**src/rtl/dmem_arbiter.sv**
```systemverilog
// dmem_arbiter: two-port arbiter and IDLE -> ACCESS -> DONE sequencer for the 16 x 8 data memory.
// Define DMEM_ARB_FIXED_PRIO_EN for fixed port-0 priority; the default build is round-robin.
module dmem_arbiter #(
    parameter int ADDR_W = 4,
    parameter int DATA_W = 8
) (
    input  logic              clk,
    input  logic              reset,
    input  logic              p0_req,
    input  logic              p0_we,
    input  logic [ADDR_W-1:0] p0_addr,
    input  logic [DATA_W-1:0] p0_wdata,
    output logic              p0_gnt,
    output logic              p0_done,
    output logic [DATA_W-1:0] p0_rdata,
    input  logic              p1_req,
    input  logic              p1_we,
    input  logic [ADDR_W-1:0] p1_addr,
    input  logic [DATA_W-1:0] p1_wdata,
    output logic              p1_gnt,
    output logic              p1_done,
    output logic [DATA_W-1:0] p1_rdata,
    output logic [ADDR_W-1:0] mem_address,
    output logic [DATA_W-1:0] mem_acc,
    output logic              mem_read,
    output logic              mem_write,
    input  logic [DATA_W-1:0] mem_data
);

    typedef enum logic [1:0] {
        IDLE   = 2'd0,
        ACCESS = 2'd1,
        DONE   = 2'd2
    } state_e;

    state_e            state_q, state_d;
    logic              win_q, win_d;      // 0 = port 0 owns the access, 1 = port 1
    logic              we_q, we_d;
    logic [ADDR_W-1:0] addr_q, addr_d;
    logic [DATA_W-1:0] wdata_q, wdata_d;
    logic              p0_gnt_q, p0_gnt_d;
    logic              p1_gnt_q, p1_gnt_d;
    logic              p0_done_q, p0_done_d;
    logic              p1_done_q, p1_done_d;
    logic [DATA_W-1:0] p0_rdata_q, p0_rdata_d;
    logic [DATA_W-1:0] p1_rdata_q, p1_rdata_d;
    logic              any_req;
    logic              pick_p1;

    assign any_req = p0_req | p1_req;

`ifdef DMEM_ARB_FIXED_PRIO_EN
    assign pick_p1 = p1_req & ~p0_req;
`else
    // last_q = 1 means port 1 was granted last, so port 0 wins the next tie.
    logic last_q, last_d;

    assign pick_p1 = p1_req & (~p0_req | ~last_q);

    always_comb begin
        last_d = last_q;
        if (state_q == IDLE && any_req) begin
            last_d = pick_p1;
        end
    end

    always_ff @(posedge clk or negedge reset) begin
        if (!reset) begin
            last_q <= 1'b1;
        end else begin
            last_q <= last_d;
        end
    end
`endif

    always_comb begin
        // NOTE: every signal gets a default before the case so no path leaves it unassigned (no latches).
        state_d    = state_q;
        win_d      = win_q;
        we_d       = we_q;
        addr_d     = addr_q;
        wdata_d    = wdata_q;
        p0_gnt_d   = 1'b0;
        p1_gnt_d   = 1'b0;
        p0_done_d  = 1'b0;
        p1_done_d  = 1'b0;
        p0_rdata_d = p0_rdata_q;
        p1_rdata_d = p1_rdata_q;

        case (state_q)
            IDLE: begin
                if (any_req) begin
                    win_d    = pick_p1;
                    we_d     = pick_p1 ? p1_we    : p0_we;
                    addr_d   = pick_p1 ? p1_addr  : p0_addr;
                    wdata_d  = pick_p1 ? p1_wdata : p0_wdata;
                    p0_gnt_d = ~pick_p1;
                    p1_gnt_d = pick_p1;
                    state_d  = ACCESS;
                end
            end
            ACCESS: begin
                if (!we_q) begin
                    if (win_q) begin
                        p1_rdata_d = mem_data;
                    end else begin
                        p0_rdata_d = mem_data;
                    end
                end
                p0_done_d = ~win_q;
                p1_done_d = win_q;
                state_d   = DONE;
            end
            DONE: begin
                state_d = IDLE;
            end
            default: begin
                state_d = IDLE;
            end
        endcase
    end

    always_ff @(posedge clk or negedge reset) begin
        if (!reset) begin
            state_q    <= IDLE;
            win_q      <= 1'b0;
            we_q       <= 1'b0;
            addr_q     <= '0;
            wdata_q    <= '0;
            p0_gnt_q   <= 1'b0;
            p1_gnt_q   <= 1'b0;
            p0_done_q  <= 1'b0;
            p1_done_q  <= 1'b0;
            p0_rdata_q <= '0;
            p1_rdata_q <= '0;
        end else begin
            // NOTE: non-blocking assignments so every flop samples pre-edge values.
            state_q    <= state_d;
            win_q      <= win_d;
            we_q       <= we_d;
            addr_q     <= addr_d;
            wdata_q    <= wdata_d;
            p0_gnt_q   <= p0_gnt_d;
            p1_gnt_q   <= p1_gnt_d;
            p0_done_q  <= p0_done_d;
            p1_done_q  <= p1_done_d;
            p0_rdata_q <= p0_rdata_d;
            p1_rdata_q <= p1_rdata_d;
        end
    end

    // Strobes decode from the state flop so an asynchronous reset drops them at once.
    assign mem_read    = (state_q == ACCESS) & ~we_q;
    assign mem_write   = (state_q == ACCESS) & we_q;
    assign mem_address = addr_q;
    assign mem_acc     = wdata_q;

    assign p0_gnt   = p0_gnt_q;
    assign p1_gnt   = p1_gnt_q;
    assign p0_done  = p0_done_q;
    assign p1_done  = p1_done_q;
    assign p0_rdata = p0_rdata_q;
    assign p1_rdata = p1_rdata_q;

endmodule

```
**config.mk**
```make
export PLATFORM = ihp-sg13g2
export DESIGN_NAME = dmem_arbiter
export DESIGN_NICKNAME = d
export VERILOG_FILES = /design/src/rtl/dmem_arbiter.sv
export SDC_FILE = /design/constraint.sdc
export NUM_CORES = 1
export LEC_CHECK = 0
export BUFFER_PORTS_ARGS = -buffer_cell sg13g2_buf_2
export CAP_MARGIN = 10
export CORE_MARGIN = 20
export CORE_UTILIZATION = 52
export DETAILED_ROUTE_END_ITERATION = 10
export PLACE_DENSITY = 0.86
export SETUP_SLACK_MARGIN = 0.05
export SKIP_LAST_GASP = 1
export SLEW_MARGIN = 20
export SYNTH_ARGS = -nofsm -noshare
export SYNTH_HDL_FRONTEND = slang
export SYNTH_SLANG_ARGS = --single-unit
```
**constraint.sdc**
```tcl
create_clock -name clk -period 1.4 [get_ports clk]
set_clock_uncertainty 0.1 [all_clocks]
set_input_delay 0.28 -clock clk [delete_from_list [all_inputs] [get_ports clk]]
set_output_delay 0.28 -clock clk [all_outputs]
set_load 0.05 [all_outputs]
```
==> results of run 1 <==
## layer usage
metal	wire length [µm]	vias to the layer above	track usage, %
Metal1	-	716	-
Metal2	2998	671	17.55
Metal3	3372	52	12.46
Metal4	278	0	0.07499
Metal5	0	-	0
## worst paths after layout
kind	startpoint	to	slack [ns]	cells past startpoint
worst max-delay path	state_q[1]$_DFFE_PN0P_	mem_write	0.17	4
worst min-delay path	p0_wdata[2]	mem_acc[2]$_DFFE_PN0P_	0.15	3
worst max register to register	state_q[1]$_DFFE_PN0P_	p0_rdata[3]$_DFFE_PN0P_	0.28	3
worst min register to register	p0_rdata[1]$_DFFE_PN0P_	p0_rdata[1]$_DFFE_PN0P_	0.22	1
max in group asynchronous	reset	p0_rdata[3]$_DFFE_PN0P_	0.72	2
min in group asynchronous	reset	p1_rdata[5]$_DFFE_PN0P_	0.18	1
## final cells by class
| type | instances | area [µm²] | area share (%) |
|---|---|---|---|
| Multi-Input combinational cell | 85 | 985.2 | 26.33 |
| Clock buffer | 9 | 130.6 | 3.492 |
| Timing Repair Buffer | 90 | 783.8 | 20.95 |
| Clock inverter | 3 | 16.33 | 0.4365 |
| Inverter | 2 | 12.70 | 0.3395 |
| Sequential cell | 37 | 1813 | 48.45 |
## registers in the layout (all words and copies together) (netlist names)
register and count:
mem_acc 8, p0_rdata 8, p1_rdata 8, mem_address 4, state_q 2, last_q 1
p0_done 1, p0_gnt 1, p1_done 1, p1_gnt 1, we_q 1, win_q 1
## worst reg2reg max path: stages (launching register included)
cell and delay (ns):
dfrbpq_1 0.19, nand2b_2 0.15, nor3_2 0.32, mux2_1 0.24
## synthesized netlist by cell type (all sizes together)
| cell | n |
|---|---|
| a21o | 2 |
| and2 | 2 |
| and3 | 2 |
| buf | 12 |
| dfrbpq | 37 |
| inv | 2 |
| mux2 | 16 |
| nand2 | 1 |
| nand2b | 3 |
| nand3 | 13 |
| nand3b | 1 |
| nand4 | 26 |
| nor2 | 4 |
| nor3 | 1 |
| o21ai | 13 |
| or2 | 1 |
## cell families after synthesis
kind of cell / Yosys count / synth area share [%]
AND/OR/NAND/NOR: 54 / 18.98
flip-flops: 37 / 62.36
multiplexers: 16 / 9.988
AO/OA/AOI/OAI: 15 / 4.931
buffers and inverters: 14 / 3.745
## power by group through the flow
stage | Clock (mW) | Combinational [mW] | Sequential [mW]
after global placement | 0 | 1.87 | 2.31
final | 0.465 | 1.90 | 2.32
after global routing | 0.515 | 2.01 | 2.36
after floorplan | 0 | 0.653 | 2.99
after CTS | 0.479 | 1.91 | 2.33
after detailed placement | 0 | 1.90 | 2.34
## through the flow
| stage | cells | hold WS [ns] |
|---|---|---|
| after global placement | 214 | 0.1962 |
| after global routing | 226 | 0.1374 |
| after detailed placement | 214 | 0.2086 |
| after floorplan | 136 | 0.1789 |
| final | 226 | 0.1541 |
| after CTS | 226 | 0.1401 |
==> run_results.csv, run 1 <==
group,metric,value,unit
run_status,outcome,"finished, final reports clean",
placement,gp_congestion,0.6009,
setup_path,worst-path-max-fanout,4,
clock_tree,root_buffer,"buf_4",
sta,worst_slack,0.1718,ns
sta,final-hold-violation-count,0,
yosys,ys_types,19,
sta,setup_viol,0,
detailed_routing,vias,1439,
setup_path,cp-start-kind,"flip-flop",
power_and_ir_drop,clkPwrFrac,9.9,%
sta,worst_slew_margin_rel,85.31,%
clock_tree,cts.sinks,37,
die,fp-row-count,19,
sta,rsz0062_at_grt,"false",
die,tap-cell-count,0,
detailed_routing,finalWirelength,6649,µm
power_and_ir_drop,p_int,3.000,mW
sta,slew_violations,0,
detailed_routing,postRouteAntennaNets,0,
cells_and_area,area_growth,28.71,%
clock_tree,cts_tree,"built",
setup_path,worstPathArrival,0.85,ns
setup_path,path_cells,"nand2b_2 -> inv_2 -> and2_1 -> buf_2",
yosys,yosysWarnings,1,
cells_and_area,drive_gt1_share,37.17,%
setup_path,cp_num_buf_inv,2,
yosys,synthTopCellsByArea,"dfrbpq_1, mux2_1, nand4_1",
yosys,synthesis.area,2907,µm²
grt,grt_pass1_vias,1461,
grt,grt_max_degree,9,
setup_path,required,1.02,ns
setup_path,slowest_stage,"dfrbpq_1",
detailed_routing,wl_per_cell,29.42,µm
run,drv_cap,0,
clock_tree,cts.repair.resized,0,
power_and_ir_drop,p_leak,129.7,nW
power_and_ir_drop,p_sw,1.685,mW
grt,grt_overflow,0,
placement,dp_hpwl,5456,µm
detailed_routing,drtIter0Drc,64,
clock_tree,clock_latency,0.22,ns
yosys,ys_seq_area_share,62.36,%
placement,place_area,3594,µm²
die,ioPinCount,72,
power_and_ir_drop,switching_share,35.96,%
setup_path,endpoint_kind,"output port",
placement,io_buffer_count,71,
sta,worstMarginPinSlew,0.3683,ns
setup_path,criticalPathCategory,"reg2out",
power_and_ir_drop,p_comb_share,40.5,%
yosys,synthCells,136,
detailed_routing,remaining_drc_errors,0,
clock_tree,htreeDepth,3,
clock_tree,cts_buffer_depth,2,
cells_and_area,final_cell_mix,"buf_2, dfrbpq_1, nand4_1, buf_1, mux2_1",
clock_tree,ctsHoldBuffers,0,
yosys,yosysTopAreaCellShare,62.36,%
sta,drv_fanout,0,
sta,fmax,814.2,MHz
yosys,synth_nets,174,
setup_path,cpPeakStageDelay,0.19,ns
detailed_routing,first_pass_iters,4,
clock_tree,post_cts.repair.setup_buffers,0,
power_and_ir_drop,seqPwrFrac,49.6,%
sta,fin_crit,1.228,ns
die,core,5343,µm²
yosys,synth.avg_cell_area,21.37,µm²
placement,dp_slack,0.1866,ns
sta,fin_setup_tns,0,ns
power_and_ir_drop,power.density,1252,nW/µm²
die,start_util,54.40,%
clock_tree,clk_pin_slew,0.04,ns
cells_and_area,diodes,0,
yosys,synth_top_area_cell,"dfrbpq_1",
die,die_height,114.8,µm
cells_and_area,final_area,3741,µm²
cells_and_area,final_nets,263,
cells_and_area,fillers,234,
cells_and_area,final_util,70.02,%
die,die_x,114.8,µm
power_and_ir_drop,peakVddDrop,13.24,mV
setup_path,path_delay_family,"simple AND/OR/NAND/NOR gates",
grt,grt_pass1_wl,10080,µm
clock_tree,cts_buffers,9,
yosys,ys_ff_latch,37,
worst_hold_path,hp-class,"in2reg",
grt,antenna_found_initial,0,
grt,track_usage,7.368,%
die,die_area,13170,µm²
detailed_routing,vias_per_cell,6.367,
sta,timing.final.crit_share,87.73,%
power_and_ir_drop,finalPower,4.685,mW
cells_and_area,layout_commonest_cell,"buf_2",
Note: power is estimated with default switching activity, not from simulation.
==> run 2, diff against run 1 <==
--- a/config.mk
+++ b/config.mk
@@ -9,6 +9,7 @@
 export CAP_MARGIN = 10
 export CORE_MARGIN = 20
 export CORE_UTILIZATION = 52
+export CTS_BUF_LIST = sg13g2_buf_16
 export DETAILED_ROUTE_END_ITERATION = 10
 export PLACE_DENSITY = 0.86
 export SETUP_SLACK_MARGIN = 0.05
==> run_results.csv, run 2 (same netlist as run 1, synthesis figures left out) <==
group,metric,value,unit
clock_tree,post_cts.repair.setup_buffers,0,
clock_tree,htreeDepth,3,
die,fp-row-count,19,
cells_and_area,area_growth,38.26,%
cells_and_area,multi_input_area,985.2,µm²
detailed_routing,drtIter0Drc,74,
worst_hold_path,hold_depth,1,
placement,gp_congestion,0.6009,
detailed_routing,postRouteAntennaNets,0,
placement,dp_hpwl,5456,µm
clock_tree,clk_pin_slew,0.02,ns
sta,timing.final.crit_share,82.08,%
sta,worst_slew_margin_rel,85.90,%
detailed_routing,wl_metal2,3367,µm
sta,worst_slack,0.2509,ns
detailed_routing,wl_metal3,3382,µm
die,die_x,114.8,µm
cells_and_area,final_nets,263,
sta,drv_fanout,0,
clock_tree,cts_buffers,9,
run,drv_cap,0,
cells_and_area,fillers,202,
power_and_ir_drop,power.density,1371,nW/µm²
die,die_height,114.8,µm
setup_path,slowest_stage,"dfrbpq_1",
power_and_ir_drop,p_leak,122.9,nW
cells_and_area,final_area,4019,µm²
clock_tree,root_buffer,"buf_16",
detailed_routing,first_pass_iters,4,
sta,worstMarginPinSlew,0.3535,ns
setup_path,r2r_cells,4,
power_and_ir_drop,p_comb_share,34.6,%
power_and_ir_drop,peakVddDrop,5.897,mV
cells_and_area,drive_gt1_share,37.17,%
cells_and_area,layout_commonest_cell,"buf_2",
setup_path,cp_num_buf_inv,2,
sta,fin_setup_tns,0,ns
placement,place_area,3594,µm²
power_and_ir_drop,clkPwrFrac,23.0,%
sta,slew_violations,0,
grt,track_usage,7.497,%
setup_path,cp-start-kind,"flip-flop",
detailed_routing,vias_per_cell,6.252,
sta,fin_crit,1.149,ns
die,ioPinCount,72,
grt,grt_max_degree,9,
detailed_routing,topRoutingLayerUsed,"Metal4",
sta,fmax,870.2,MHz
die,die_area,13170,µm²
clock_tree,cts_tree,"built",
clock_tree,cts_buffer_depth,2,
clock_tree,clock_latency,0.16,ns
cells_and_area,register_area,1813,µm²
grt,grt_pass1_wl,10290,µm
power_and_ir_drop,p_sw,1.808,mW
setup_path,worst-path-max-fanout,4,
setup_path,path_cells,"nand2b_2 -> inv_2 -> and2_1 -> buf_2",
sta,final-hold-violation-count,0,
setup_path,cp_num_cells,4,
detailed_routing,wl_per_cell,30.54,µm
detailed_routing,finalWirelength,6901,µm
setup_path,path_delay_family,"simple AND/OR/NAND/NOR gates",
power_and_ir_drop,seqPwrFrac,42.4,%
placement,io_buffer_count,71,
sta,setup_viol,0,
worst_hold_path,hp-class,"reg2reg",
power_and_ir_drop,p_int,3.703,mW
sta,holdWs,0.2149,ns
setup_path,cpPeakStageDelay,0.18,ns
setup_path,endpoint_kind,"output port",
die,core,5343,µm²
placement,dp_slack,0.1866,ns
clock_tree,cts.repair.resized,0,
detailed_routing,wl_metal4,150,µm
setup_path,worstPathArrival,0.77,ns
detailed_routing,vias,1413,
die,start_util,54.40,%
clock_tree,ctsHoldBuffers,0,
setup_path,required,1.02,ns
die,tap-cell-count,0,
cells_and_area,diodes,0,
power_and_ir_drop,switching_share,32.80,%
sta,rsz0062_at_grt,"false",
clock_tree,cts.sinks,37,
grt,antenna_found_initial,0,
setup_path,criticalPathCategory,"reg2out",
grt,grt_pass1_vias,1456,
cells_and_area,final_cell_mix,"buf_2, dfrbpq_1, nand4_1, buf_1, mux2_1",
grt,grt_overflow,0,
run_status,outcome,"finished, final reports clean",
detailed_routing,remaining_drc_errors,0,
run 2: cell types whose count changed in the layout (fill, tap and decap cells not counted):
cell,previous run,this run
buf_4,9,0
buf_16,0,9
run 2: final timing paths:
kind,start,to,slack (ns)
worst max-delay path,state_q[1]$_DFFE_PN0P_,mem_write,0.25
worst min-delay path,p0_rdata[1]$_DFFE_PN0P_,p0_rdata[1]$_DFFE_PN0P_,0.21
worst max register to register,state_q[0]$_DFFE_PN0P_,mem_acc[0]$_DFFE_PN0P_,0.25
worst min register to register,p0_rdata[1]$_DFFE_PN0P_,p0_rdata[1]$_DFFE_PN0P_,0.21
max in group asynchronous,reset,p0_rdata[3]$_DFFE_PN0P_,0.65
min in group asynchronous,reset,p0_rdata[5]$_DFFE_PN0P_,0.25
run 2: final cells by class:
| type | count | area share [%] |
|---|---|---|
| Multi-Input combinational cell | 85 | 24.51 |
| Clock buffer | 9 | 10.16 |
| Clock inverter | 3 | 0.4063 |
| Inverter | 2 | 0.3160 |
| Sequential cell | 37 | 45.10 |
| Timing Repair Buffer | 90 | 19.50 |
run 2: worst reg2reg max path: stages (launching register included):
cell and delay, ns:
dfrbpq_1 0.19, nor2_1 0.24, buf_1 0.22, nand4_1 0.19, nand3_1 0.09
run 2: through the flow:
| step | power, mW | utilization (%) | cells |
|---|---|---|---|
| after floorplan | 3.643 | - | 136 |
| after global placement | 4.176 | 67.27 | 214 |
| after detailed placement | 4.238 | 67.27 | 214 |
| after CTS | 5.535 | 75.21 | 226 |
| after global routing | 5.710 | 75.21 | 226 |
| final | 5.511 | 75.21 | 226 |
run 2: metal layers:
metal / global-route usage (%) / vias up
Metal3: 12.68 / 43
Metal1: - / 715
Metal4: 0.07499 / 0
Metal2: 17.85 / 655
Metal5: 0 / -
run 2: power by group through the flow:
stage | Combinational, mW | Sequential [mW] | Clock [mW]
3_3_place_gp | 1.87 | 2.31 | 0
3_5_place_dp | 1.90 | 2.34 | 0
6_report | 1.91 | 2.33 | 1.27
2_1_floorplan | 0.653 | 2.99 | 0
4_1_cts | 1.91 | 2.34 | 1.28
5_1_grt | 2.01 | 2.37 | 1.32
